--- src/rtl/bb_uart_rx.sv ---
// bb_uart_rx: 8N1 UART receiver for the ispMACH 4256ZE breakout board, clocked at OVS x baud.
// Define BB_UART_RX_MAJORITY_EN to take each decision on a 3-sample majority vote of the line.
module bb_uart_rx #(
    parameter int OVS = 16  // ticks per bit, 8 or 16
) (
    input  logic       bdclk,
    input  logic       rst,
    input  logic       rxd,
    output logic [7:0] rxreg,
    output logic       rxrdy,
    input  logic       rxack,
    output logic       rxbsy,
    output logic       ferr,
    output logic       oerr
);

    typedef enum logic [2:0] {
        WAITHI,
        IDLE,
        START,
        DATA,
        STOP
    } state_t;

    localparam logic [3:0] CNT_HALF = 4'(OVS / 2 - 1);
    localparam logic [3:0] CNT_FULL = 4'(OVS - 1);

    state_t     state_q, state_d;
    logic [3:0] cnt_q, cnt_d;
    logic [2:0] bitn_q, bitn_d;
    logic [7:0] shreg_q, shreg_d;
    logic [1:0] sync_q;
    logic       rxs;
    logic       smp;

    logic [7:0] rxreg_q, rxreg_d;
    logic       rxrdy_q, rxrdy_d;
    logic       rxbsy_q, rxbsy_d;
    logic       ferr_q, ferr_d;
    logic       oerr_q, oerr_d;

    logic       stop_sample;
    logic       good_frame;
    logic       bad_frame;

    // NOTE: every flop below is written with <= so all registers update from the same old values.
    always_ff @(posedge bdclk) begin
        if (rst) begin
            sync_q <= 2'b00;
        end else begin
            sync_q <= {sync_q[0], rxd};
        end
    end

    assign rxs = sync_q[1];

`ifdef BB_UART_RX_MAJORITY_EN
    // Two older copies of rxs; together with rxs itself they form the three-sample window.
    logic [1:0] hist_q;

    always_ff @(posedge bdclk) begin
        if (rst) begin
            hist_q <= 2'b00;
        end else begin
            hist_q <= {hist_q[0], rxs};
        end
    end

    assign smp = (rxs & hist_q[0]) | (rxs & hist_q[1]) | (hist_q[0] & hist_q[1]);
`else
    assign smp = rxs;
`endif

    // State register, datapath and registered outputs.
    always_ff @(posedge bdclk) begin
        if (rst) begin
            state_q <= WAITHI;
            cnt_q   <= 4'd0;
            bitn_q  <= 3'd0;
            shreg_q <= 8'h00;
            rxreg_q <= 8'h00;
            rxrdy_q <= 1'b0;
            rxbsy_q <= 1'b0;
            ferr_q  <= 1'b0;
            oerr_q  <= 1'b0;
        end else begin
            state_q <= state_d;
            cnt_q   <= cnt_d;
            bitn_q  <= bitn_d;
            shreg_q <= shreg_d;
            rxreg_q <= rxreg_d;
            rxrdy_q <= rxrdy_d;
            rxbsy_q <= rxbsy_d;
            ferr_q  <= ferr_d;
            oerr_q  <= oerr_d;
        end
    end

    // Next-state logic.
    always_comb begin
        // NOTE: defaults first so every path assigns every signal and no latch is inferred.
        state_d = state_q;
        cnt_d   = cnt_q;
        bitn_d  = bitn_q;
        shreg_d = shreg_q;

        case (state_q)
            WAITHI: begin
                if (rxs) begin
                    state_d = IDLE;
                end
            end
            IDLE: begin
                if (!rxs) begin
                    state_d = START;
                    cnt_d   = 4'd0;
                end
            end
            START: begin
                cnt_d = cnt_q + 4'd1;
                if (cnt_q == CNT_HALF) begin
                    if (!smp) begin
                        state_d = DATA;
                        cnt_d   = 4'd0;
                        bitn_d  = 3'd0;
                    end else begin
                        state_d = IDLE;
                    end
                end
            end
            DATA: begin
                cnt_d = cnt_q + 4'd1;
                if (cnt_q == CNT_FULL) begin
                    shreg_d = {smp, shreg_q[7:1]};
                    cnt_d   = 4'd0;
                    bitn_d  = bitn_q + 3'd1;
                    if (bitn_q == 3'd7) begin
                        state_d = STOP;
                    end
                end
            end
            STOP: begin
                cnt_d = cnt_q + 4'd1;
                if (cnt_q == CNT_FULL) begin
                    cnt_d   = 4'd0;
                    // A low stop bit may be the start of a break; wait for the line to recover.
                    state_d = smp ? IDLE : WAITHI;
                end
            end
            default: begin
                state_d = WAITHI;
            end
        endcase
    end

    assign stop_sample = (state_q == STOP) && (cnt_q == CNT_FULL);
    assign good_frame  = stop_sample && smp;
    assign bad_frame   = stop_sample && !smp;

    // Output logic: delivery, overrun, framing error and acknowledge.
    always_comb begin
        rxreg_d = rxreg_q;
        rxrdy_d = rxrdy_q;
        ferr_d  = ferr_q;
        oerr_d  = oerr_q;
        rxbsy_d = (state_d == START) || (state_d == DATA) || (state_d == STOP);

        if (good_frame) begin
            ferr_d = 1'b0;
            if (!rxrdy_q || rxack) begin
                rxreg_d = shreg_q;
                rxrdy_d = 1'b1;
            end else begin
                oerr_d = 1'b1;
            end
        end else if (bad_frame) begin
            ferr_d = 1'b1;
        end else if (rxrdy_q && rxack) begin
            rxrdy_d = 1'b0;
            oerr_d  = 1'b0;
        end
    end

    assign rxreg = rxreg_q;
    assign rxrdy = rxrdy_q;
    assign rxbsy = rxbsy_q;
    assign ferr  = ferr_q;
    assign oerr  = oerr_q;

endmodule

--- config.mk ---
export PLATFORM = ihp-sg13g2
export DESIGN_NAME = bb_uart_rx
export DESIGN_NICKNAME = d
export VERILOG_FILES = /design/src/rtl/bb_uart_rx.sv
export SDC_FILE = /design/constraint.sdc
export NUM_CORES = 1
export LEC_CHECK = 0
export BUFFER_PORTS_ARGS = -buffer_cell sg13g2_buf_4
export CORE_UTILIZATION = 58
export DETAILED_ROUTE_END_ITERATION = 16
export PLACE_DENSITY_LB_ADDON = 0.3
export SYNTH_ARGS = -nofsm -noshare
export SYNTH_HDL_FRONTEND = slang
export SYNTH_SLANG_ARGS = --single-unit
--- constraint.sdc ---
create_clock -name bdclk -period 1.4 [get_ports bdclk]
set_clock_uncertainty 0.05 [all_clocks]
set_input_delay 0.14 -clock bdclk [delete_from_list [all_inputs] [get_ports bdclk]]
set_output_delay 0.14 -clock bdclk [all_outputs]
set_load 0.01 [all_outputs]
# Word level (Yosys, flattened, before mapping)
# Cells that the tools add are included.
# W data, S select, Z words.
# word_totals
reg_bits	32
input_bits	4
elab_cells	74
# op_classes
add_sub_neg	2
eq_ne	17
mux	24
n_reduce_logical	21
# op_table
cell	count
$mux W3	9
$mux W4	4
$pmux W3 S5	1
$eq A3 B2 Y1 const B	4
$ne A2 B2 Y1 const B	6
$pmux W4 S3	1
$eq A3 B3 Y1 const B	3
$mux W1	7
$pmux W3 S2	1
$reduce_and A2 Y1	3
$reduce_and A3 Y1	2
$add A4 B1 Y4 const B	1
$eq A4 B3 Y1 const B	1
$eq A4 B4 Y1 const B	1
$logic_and A1 B1 Y1	4
$reduce_and A4 Y1	1
$reduce_bool A2 Y1	2
$reduce_or A2 Y1	2
$add A3 B1 Y3 const B	1
$eq A3 B1 Y1 const B	1
$logic_not A3 Y1	1
$logic_or A1 B1 Y1	3
$reduce_bool A3 Y1	1
$logic_not A1 Y1	2
other kinds (2)	2

# Longest topological paths before layout
# Gate-level depths: netlist of the first run.
# logic_depth
word_depth	7
ltp_mapped	7
mapped_depth_nobuf	4

# Worst setup path before layout of the first run
# Ideal clock, no wire load.
# synth_path
kind	reg-to-reg
startpoint	register cnt_q[0]
endpoint	register rxreg_q[0], in the netlist rxreg[0]
setup_ns	0.122
t_arrival_ns	1.074
slack_ns	0.155
stages_incl_launch_ff	7
path_buffers	2
period_less_slack_ns	1.245
path_cell_list	dfrbpq_1 -> buf_8 -> nand4_1 -> nor4_2 -> and2_1 -> buf_8 -> mux2_1
# synth_via
elab_chain_cells	4
# synth_rtl
item	line_no	source
start: declaration	29	logic [3:0] cnt_q, cnt_d;
start signal: assignment	88	cnt_q <= cnt_d;
$eq A4 B4 Y1	156	assign stop_sample = (state_q == STOP) && (cnt_q == CNT_FULL);
$logic_and A1 B1 Y1	156	
$logic_and A1 B1 Y1	157	assign good_frame = stop_sample && smp;
$reduce_and A2 Y1 (no source line)	n/a	
end signal: assignment	91	rxreg_q <= rxreg_d;
end: declaration	36	logic [7:0] rxreg_q, rxreg_d;
# No other way between the ends.
# A chain may end at the register's enable or synchronous reset.

# Worst setup path after layout of the first run
# layout_path
startpoint	register cnt_q[2]
endpoint	register shreg_q[1]
# layout_via
elab_chain_cells	2
# layout_rtl
item	line_no	source
$eq A4 B4 Y1	133	if (cnt_q == CNT_FULL) begin
$reduce_and A2 Y1 (no source line)	n/a	
end signal: assignment	90	shreg_q <= shreg_d;
end: declaration	31	logic [7:0] shreg_q, shreg_d;
# No other way between the ends.

==> results of run 1 <==
-- flip-flops by register name (all words and copies together), names as in the netlist --
name / count
sync_q: 2
rxbsy: 1
cnt_q: 4
shreg_q: 8
rxreg: 8
bitn_q: 3
rxrdy: 1
state_q: 3
oerr: 1
ferr: 1
-- per-layer routing --
metal   GRT usage [%]  vias to the layer above  wire, um
Metal5              0                        -         0
Metal4         0.0852                        0       218
Metal3           10.4                       45      2240
Metal2           18.8                      641      2730
Metal1              -                      744         -
-- power groups by stage --
| stage | logic [uW] | clock network, uW | registers (uW) |
|---|---|---|---|
| after floorplan | 40.2 | 0 | 1260 |
| after global placement | 50.0 | 0 | 1260 |
| after detailed placement | 52.7 | 0 | 1260 |
| after CTS | 53.0 | 441 | 1250 |
| after global routing | 62.1 | 483 | 1250 |
| final | 54.9 | 427 | 1250 |
-- per-stage QoR --
stage          instances  power [uW]  worst slack, ns  cell area, um2
5_1_grt              245        1790          0.00527            3630
2_1_floorplan        217        1300            0.155            3280
4_1_cts              245        1740            0.100            3620
3_3_place_gp         236        1310            0.217            3490
6_report             245        1730            0.116            3630
3_5_place_dp         236        1310            0.109            3490
-- worst max-delay path, delay by kind of cell, from the launching register on --
family / cells / cell delay (ns)
AOI/OAI and AO/OA: 1 / 0.08
buffers and inverters: 2 / 0.36
DFF: 1 / 0.23
and+or+nand+nor: 3 / 0.44
-- cell families after synthesis --
group	Yosys count
compound gates	35
xor+xnor	2
buf+inv	18
flops	32
mux	9
other cells	1
simple gates	89
-- layout make-up --
cell class	count	area (um2)	share of cell area [%]
inverter	6	32.7	0.899
timing repair buffer	31	334	9.19
sequential	32	1570	43.2
clock buffer	9	131	3.60
tie	32	232	6.39
multi-input combinational	135	1340	36.8
-- placed cells by master, fill, tap and decap left out, types with 2 or more instances in the layout --
| cell type | Yosys | routed |
|---|---|---|
| dfrbpq_1 | 32 | 32 |
| tiehi | 1 | 32 |
| buf_4 | 0 | 24 |
| nand2_1 | 23 | 23 |
| nor2b_1 | 22 | 22 |
| a21oi_1 | 20 | 20 |
| buf_1 | 10 | 16 |
| o21ai_1 | 11 | 11 |
| mux2_1 | 9 | 9 |
| nor2_1 | 9 | 9 |
| nor3_1 | 9 | 8 |
| inv_1 | 6 | 6 |
| nand2b_1 | 5 | 5 |
| nand3_1 | 4 | 4 |
| and3_1 | 4 | 4 |
| nand3b_1 | 3 | 3 |
| nand4_1 | 2 | 2 |
| nor4_1 | 2 | 2 |
| a22oi_1 | 2 | 2 |
-- how the worst max path moves through the flow --
stage / endpoint / startpoint / depth (start not counted) / slack [ns]
2_1_floorplan: rxreg[0] / cnt_q[0] / 6 / 0.15
3_3_place_gp: rxreg[3] / cnt_q[1] / 4 / 0.22
3_5_place_dp: rxreg[4] / cnt_q[1] / 4 / 0.11
4_1_cts: rxreg[4] / cnt_q[1] / 4 / 0.10
5_1_grt: shreg_q[4] / cnt_q[1] / 6 / 0.005
6_report: shreg_q[1] / cnt_q[2] / 6 / 0.12
==> metrics.log, run 1 <==
[metrics] run status: finished clean
[metrics] top-area cell type share of the netlist area: 51.3%
[metrics] xor-xnor portion of the synthesized cell area: 0.951%
[metrics] antenna cell count: 0
[metrics] Starting Density: 62.3%
[metrics] peak supply drop: 3.54 mV
[metrics] worst min-delay path endpoint: sync_q[0]
[metrics] fraction of layout instances using a drive strength above 1: 11.8%
[metrics] wire length of the first global-routing pass: 8600 um
[metrics] synthesis-to-finish area growth: 19.0%
[metrics] max-fanout violation count: 0
[metrics] Worst Hold Depth: 2
[metrics] Min-Delay Startpoint: rxd
[metrics] most common cell in the netlist: dfrbpq_1
[metrics] chain of cells forming the critical path: nand4_1 > buf_1 > nor2_2 > buf_1 > nand2_1 > a21oi_1
[metrics] number of tap cells added at floorplan: 0
[metrics] shortest clock period the worst path allows after layout: 1.28 ns
[metrics] kind of start point of the critical path: flop
[metrics] Fillers: 225
[metrics] Clk pwr share: 24.7%
[metrics] RSZ-0062 raised after global routing: no
[metrics] overall track demand over capacity in global routing: 7.06%
[metrics] antenna violations before repair: 0
[metrics] mean instance size in the synthesized netlist: 16.4 um2
[metrics] buffer depth of the longest clock path: 2
[metrics] Fmax achieved: 0.779 GHz
[metrics] worst setup slack for register-to-register paths: 0.12 ns
[metrics] placeable core region: 0.00490 mm2
[metrics] vias in the first global route: 1442
[metrics] H-tree depth: 3
[metrics] Worst Path Arrival: 1.32 ns
[metrics] largest driver fanout on the critical path: 8
[metrics] slew at the pin closest to its max-slew limit: 0.204 ns
[metrics] setup violation total in the final timing report: 0
[metrics] horizontal extent of the die: 108 um
[metrics] end-of-flow core utilization: 74.1%
[metrics] clock transition at the register clock pins on the worst setup and hold paths after CTS: 0.04 ns
[metrics] cell count after synthesis: 186
[metrics] CTS Root Buffer Type: buf_4
[metrics] Yosys Warn Count: 1
[metrics] share of total power consumed by net switching: 13.5%
[metrics] placed wire-length estimate after detailed placement: 4170 um
[metrics] Crit-path slowest cell: dfrbpq_1
[metrics] total number of placement rows: 18
[metrics] cell depth of the worst flop-to-flop path: 6
[metrics] vias per std cell: 5.84
[metrics] count of distinct cell types in the synthesized netlist: 29
[metrics] sequential cell fraction of total power: 72.1%
[metrics] mapped cell area: 0.00305 mm2
[metrics] number of endpoints with negative hold slack in the final report: 0
[metrics] overflow left after global routing: 0
[metrics] Crit path top cell by count: buf_1
[metrics] number of max-slew violations in the final report: 0
[metrics] number of buffers inserted by port buffering: 15
[metrics] combinational power share: 3.2%
[metrics] Detailed Route Iter0 Violations: 129
[metrics] multiplexer share of the synthesized area: 5.35%
[metrics] net switching component of the power: 233 uW
[metrics] maxcap violations: 0
[metrics] area fraction in and, or, nand and nor cells after synthesis: 26.3%
[metrics] final critical-path share of the clock period: 91.7%
[metrics] main flop type after synthesis: dfrbpq_1
[metrics] post-synthesis compound-gate area fraction: 10.8%
[metrics] type of destination of the critical path: flop
[metrics] Yosys top cell by area: dfrbpq_1
[metrics] DRC errors left: 0
[metrics] I/O pin count: 16
[metrics] clock sinks: 32
[metrics] clock latency of the later-clocked register in the worst-skew pair: 0.21 ns
[metrics] pin count of the biggest net entering global routing: 9
[metrics] path type of the worst setup path: flop to flop
[metrics] TritonCTS clock tree: done
[metrics] gpl congestion: 0.485
[metrics] count of antenna-violating nets left after detailed routing: 0
[metrics] Die Ht: 108 um
[metrics] wire per inst: 21.2 um
[metrics] buffers inserted during post-CTS setup optimization: 0
[metrics] Pint: 1500 uW
[metrics] cts-stage hold buffer count: 0
[metrics] Synth area leaders: dfrbpq_1 (51%), nor2b_1 (6.5%), a21oi_1 (5.9%), nand2_1 (5.5%), mux2_1 (5.3%)
[metrics] Detailed Routing Iterations Pass 1: 4
[metrics] vias after detailed routing: 1430
[metrics] total negative setup slack: 0 ns
[metrics] Total Routed Length: 5190 um
[metrics] min-delay worst type: input port to flop
[metrics] largest incremental delay on the critical path: 0.23 ns
[metrics] end of the worst register-to-register path: shreg_q[1]
[metrics] list of most frequent post-synthesis cells: dfrbpq_1 (32), nand2_1 (23), nor2b_1 (22), a21oi_1 (20), o21ai_1 (11)
[metrics] Relative slew margins: 91.9%
[metrics] leak pwr: 0.0962 uW
[metrics] CP Data Required Time: 1.44 ns
[metrics] Hold WS: 0.0267 ns
[metrics] die area: 0.0116 mm2
[metrics] worst reg2reg path startpoint: cnt_q[2]
[metrics] share of the yosys chip area belonging to registers: 51.3%
[metrics] number of buffers inserted during clock tree synthesis: 9
[metrics] post-synthesis sequential element count: 32
[metrics] Nets: 251
[metrics] main combinational cell family by area after synthesis: simple AND/OR/NAND/NOR gates
[metrics] number of gates resized after cts: 0
[metrics] Power Dens Cells: 476 mW/mm2
No activity file was read; power rests on OpenSTA's default activity.
==> run 2, diff against run 1 <==
CORE_UTILIZATION = 40   (was 58)
GPL_TIMING_DRIVEN = 0   (was unset)
==> metrics.log, run 2 (synthesized netlist as in run 1, its figures left out) <==
[metrics] clock sinks: 32
[metrics] wire length of the first global-routing pass: 8110 um
[metrics] placeable core region: 0.00722 mm2
[metrics] total number of placement rows: 22
[metrics] DRC errors left: 0
[metrics] Relative slew margins: 93.6%
[metrics] Power Dens Cells: 469 mW/mm2
[metrics] routing usage on Metal4: 0%
[metrics] maxcap violations: 0
[metrics] Crit path top cell by count: buf_8
[metrics] most heavily used metal layer in global routing: Metal2
[metrics] vias after detailed routing: 1338
[metrics] Hold WS: 0.0224 ns
[metrics] synthesis-to-finish area growth: 22.1%
[metrics] H-tree depth: 3
[metrics] buffer depth of the longest clock path: 2
[metrics] leak pwr: 0.234 uW
[metrics] Detailed Route Iter0 Violations: 129
[metrics] Die Ht: 122 um
[metrics] cts-stage hold buffer count: 0
[metrics] fraction of layout instances using a drive strength above 1: 13.4%
[metrics] placed cell count: 240
[metrics] Detailed Routing Iterations Pass 1: 5
[metrics] Fmax achieved: 0.768 GHz
[metrics] vias in the first global route: 1417
[metrics] pin count of the biggest net entering global routing: 9
[metrics] I/O pin count: 16
[metrics] antenna cell count: 0
[metrics] clock transition at the register clock pins on the worst setup and hold paths after CTS: 0.04 ns
[metrics] antenna violations before repair: 0
[metrics] RSZ-0062 raised after global routing: no
[metrics] kind of start point of the critical path: flop
[metrics] clock latency of the later-clocked register in the worst-skew pair: 0.22 ns
[metrics] Total Routed Length: 4790 um
[metrics] number of endpoints with negative hold slack in the final report: 0
[metrics] Nets: 259
[metrics] die area: 0.0150 mm2
[metrics] largest incremental delay on the critical path: 0.19 ns
[metrics] number of tap cells added at floorplan: 0
[metrics] Crit-path slowest cell: dfrbpq_1
[metrics] wire per inst: 18.9 um
[metrics] min-delay worst type: input port to flop
[metrics] CTS Root Buffer Type: buf_4
[metrics] peak supply drop: 2.74 mV
[metrics] GRT Metal2 Usage: 12.4%
[metrics] largest driver fanout on the critical path: 8
[metrics] Starting Density: 42.3%
[metrics] slew at the pin closest to its max-slew limit: 0.162 ns
[metrics] highest-count cells in the layout ignoring fill and taps: dfrbpq_1 (32), tiehi (32), buf_4 (24)
[metrics] run status: finished clean
[metrics] placed wire-length estimate after detailed placement: 3580 um
[metrics] horizontal extent of the die: 122 um
[metrics] path type of the worst setup path: flop to flop
[metrics] Tot Pwr: 1750 uW
[metrics] count of antenna-violating nets left after detailed routing: 0
[metrics] Worst Path Arrival: 1.35 ns
[metrics] overall track demand over capacity in global routing: 5.04%
[metrics] vias per std cell: 5.29
[metrics] TritonCTS clock tree: done
[metrics] final critical-path share of the clock period: 93.0%
[metrics] end-of-flow core utilization: 51.6%
[metrics] Metal3 capacity usage during global routing: 8.19%
[metrics] type of destination of the critical path: flop
[metrics] number of buffers inserted during clock tree synthesis: 9
[metrics] max-fanout violation count: 0
[metrics] gpl congestion: 0.467
[metrics] post-layout instance count excluding filler cells: 253
[metrics] CP Data Required Time: 1.45 ns
[metrics] number of max-slew violations in the final report: 0
[metrics] setup violation total in the final timing report: 0
[metrics] setup slack at placement: -0.216 ns
[metrics] worst path setup slack after routing: 0.0984 ns
[metrics] chain of cells forming the critical path: buf_8 > buf_2 > nand4_1 > buf_1 > nor4_2 > and2_1 > buf_8 > mux2_1
[metrics] overflow left after global routing: 0
[metrics] shortest clock period the worst path allows after layout: 1.30 ns
[metrics] number of buffers inserted by port buffering: 14
-- run 2: cell count changes in the layout (fill, tap and decap cells not counted) --
| cell | delta |
|---|---|
| and2_1 | +1 |
| and2_2 | -1 |
| buf_1 | +2 |
| buf_2 | +4 |
| buf_8 | +2 |
-- run 2: worst paths after layout --
path	startpoint	endpoint	slack (ns)	cells after the start
worst max-delay path	cnt_q[0]	rxreg[2]	0.1	8
worst min register to register	sync_q[0]	sync_q[1]	0.21	1
worst min-delay path	rxd	sync_q[0]	0.02	2
worst max register to register	cnt_q[0]	rxreg[2]	0.1	8
-- run 2: metal layers --
| metal | routed length, um | part of all wire [%] | vias to the layer above |
|---|---|---|---|
| Metal1 | - | - | 760 |
| Metal4 | 81 | 1.7 | 0 |
| Metal2 | 2510 | 52 | 570 |
| Metal3 | 2200 | 46 | 8 |
| Metal5 | 0 | 0 | - |
-- run 2: repair_timing --
action,in CTS,in global routing
setup buffers,5,0
gates resized for setup,1,6
pin swaps,2,2
endpoints found under the setup margin,21,21
-- run 2: area by class of cell --
cell class                      instances  area (um2)
Clock buffer                            9         131
Fill cell                             418        3500
Tie cell                               32         232
Inverter                                6        32.7
Timing Repair Buffer                   28         319
Buffer                                 11         112
Sequential cell                        32        1570
Multi-Input combinational cell        135        1330
-- run 2: worst max-delay path, delay by kind of cell (launching register included) --
kind	cells	cell delay, ns
DFF	1	0.19
and+or+nand+nor	3	0.41
muxes	1	0.15
buffers and inverters	4	0.39
-- run 2: stage by stage --
step                      instance area [um2]  TNS [ns]
after global routing                     3730         0
final                                    3730         0
after detailed placement                 3550     -2.04
after floorplan                          3280         0
after global placement                   3480    -0.469
after CTS                                3720         0
-- run 2: where the power goes --
part / switching, uW / internal, uW / total, uW
Sequential: 2.42 / 1240 / 1250
Combinational: 38.0 / 20.4 / 58.4
Clock: 210 / 235 / 445
==> run 3, diff against run 2 <==
CORE_MARGIN = 20   (was unset)
==> metrics.log, run 3 (synthesized netlist as in run 1, its figures left out) <==
[metrics] vias in the first global route: 1428
[metrics] path type of the worst setup path: flop to flop
[metrics] buffer depth of the longest clock path: 2
[metrics] Power Dens Cells: 467 mW/mm2
[metrics] slew at the pin closest to its max-slew limit: 0.181 ns
[metrics] antenna cell count: 0
[metrics] vias after detailed routing: 1359
[metrics] placed cell count: 240
[metrics] cts-stage hold buffer count: 0
[metrics] post-layout instance count excluding filler cells: 252
[metrics] peak supply drop: 5.19 mV
[metrics] I/O pin count: 16
[metrics] setup violation total in the final timing report: 0
[metrics] RSZ-0062 raised after global routing: no
[metrics] max-fanout violation count: 0
[metrics] CP Data Required Time: 1.45 ns
[metrics] vias per std cell: 5.39
[metrics] Tot Pwr: 1740 uW
[metrics] wire length of the first global-routing pass: 8090 um
[metrics] horizontal extent of the die: 127 um
[metrics] TritonCTS clock tree: done
[metrics] largest incremental delay on the critical path: 0.19 ns
[metrics] DRC errors left: 0
[metrics] clock latency of the later-clocked register in the worst-skew pair: 0.22 ns
[metrics] clock sinks: 32
[metrics] Nets: 258
[metrics] count of antenna-violating nets left after detailed routing: 0
[metrics] Detailed Route Iter0 Violations: 104
[metrics] chain of cells forming the critical path: buf_8 > buf_2 > nand4_1 > buf_2 > nor4_2 > and2_1 > buf_8 > mux2_1
[metrics] end-of-flow core utilization: 51.6%
[metrics] type of destination of the critical path: flop
[metrics] pin count of the biggest net entering global routing: 9
[metrics] Hold WS: 0.0196 ns
[metrics] synthesis-to-finish area growth: 22.1%
[metrics] final critical-path share of the clock period: 93.0%
[metrics] highest-count cells in the layout ignoring fill and taps: dfrbpq_1 (32), tiehi (32), buf_4 (24)
[metrics] antenna violations before repair: 0
[metrics] wire per inst: 19.1 um
[metrics] number of max-slew violations in the final report: 0
[metrics] number of tap cells added at floorplan: 0
[metrics] number of endpoints with negative hold slack in the final report: 0
[metrics] overflow left after global routing: 0
[metrics] run status: finished clean
[metrics] placeable core region: 0.00722 mm2
[metrics] leak pwr: 0.234 uW
[metrics] setup slack at placement: -0.205 ns
[metrics] overall track demand over capacity in global routing: 4.56%
[metrics] number of buffers inserted during clock tree synthesis: 9
[metrics] Metal4 WL: 89 um
[metrics] clock transition at the register clock pins on the worst setup and hold paths after CTS: 0.04 ns
[metrics] total number of placement rows: 22
[metrics] Total Routed Length: 4820 um
[metrics] H-tree depth: 3
[metrics] die area: 0.0162 mm2
[metrics] min-delay worst type: input port to flop
[metrics] worst setup slack for register-to-register paths: 0.1 ns
[metrics] fraction of layout instances using a drive strength above 1: 14.3%
[metrics] post-route Metal2 wirelength: 2480 um
[metrics] kind of start point of the critical path: flop
[metrics] Starting Density: 42.3%
[metrics] Relative slew margins: 92.8%
[metrics] shortest clock period the worst path allows after layout: 1.30 ns
[metrics] worst path setup slack after routing: 0.0979 ns
[metrics] maxcap violations: 0
[metrics] Worst Path Arrival: 1.36 ns
[metrics] total length of routed Metal3 wires: 2250 um
[metrics] Detailed Routing Iterations Pass 1: 4
[metrics] placed wire-length estimate after detailed placement: 3620 um
[metrics] CTS Root Buffer Type: buf_4
[metrics] Crit-path slowest cell: dfrbpq_1
[metrics] gpl congestion: 0.476
[metrics] largest driver fanout on the critical path: 8
[metrics] Fmax achieved: 0.768 GHz
[metrics] Die Ht: 127 um
[metrics] number of buffers inserted by port buffering: 14
-- run 3: through the flow --
stage	cell area [um2]	setup TNS (ns)
2_1_floorplan	3280	0
3_3_place_gp	3480	-0.416
3_5_place_dp	3550	-2.07
4_1_cts	3720	0
5_1_grt	3730	0
6_report	3730	0
-- run 3: worst paths after layout --
check             startpoint         to  depth (start not counted)
setup reg to reg    cnt_q[0]   rxreg[2]                          8
hold / removal           rxd  sync_q[0]                          2
hold reg to reg    sync_q[0]  sync_q[1]                          1
setup / recovery    cnt_q[0]   rxreg[2]                          8
-- run 3: final cells by class --
class	count	area, um2
Multi-Input combinational cell	135	1340
Fill cell	427	3500
Inverter	6	32.7
Sequential cell	32	1570
Timing Repair Buffer	26	307
Clock buffer	9	131
Tie cell	32	232
Buffer	12	120
-- run 3: repair_timing --
item / 4_1_cts / 5_1_grt
setup buffers: 3 / 0
pin swaps: 2 / 0
setup endpoints to repair: 21 / 13
gates resized for setup: 2 / 4
-- run 3: where the power goes --
group / switching, uW / total (uW) / internal, uW
sequential: 2.32 / 1250 / 1240
clock: 201 / 435 / 234
combinational: 38.5 / 59.2 / 20.6
total: 241 / 1740 / 1500
-- run 3: layer usage --
layer	GRT usage, %	share of wire [%]	vias to the layer above
Metal1	-	-	756
Metal2	11.2	52	588
Metal3	7.51	47	15
Metal4	0	1.8	0
Metal5	0	0	-
-- run 3: critical path: cells and delay by family, from the launching register on --
| kind | cells | cell delay, ns |
|---|---|---|
| DFF | 1 | 0.19 |
| muxes | 1 | 0.15 |
| buffers and inverters | 4 | 0.38 |
| and+or+nand+nor | 3 | 0.40 |
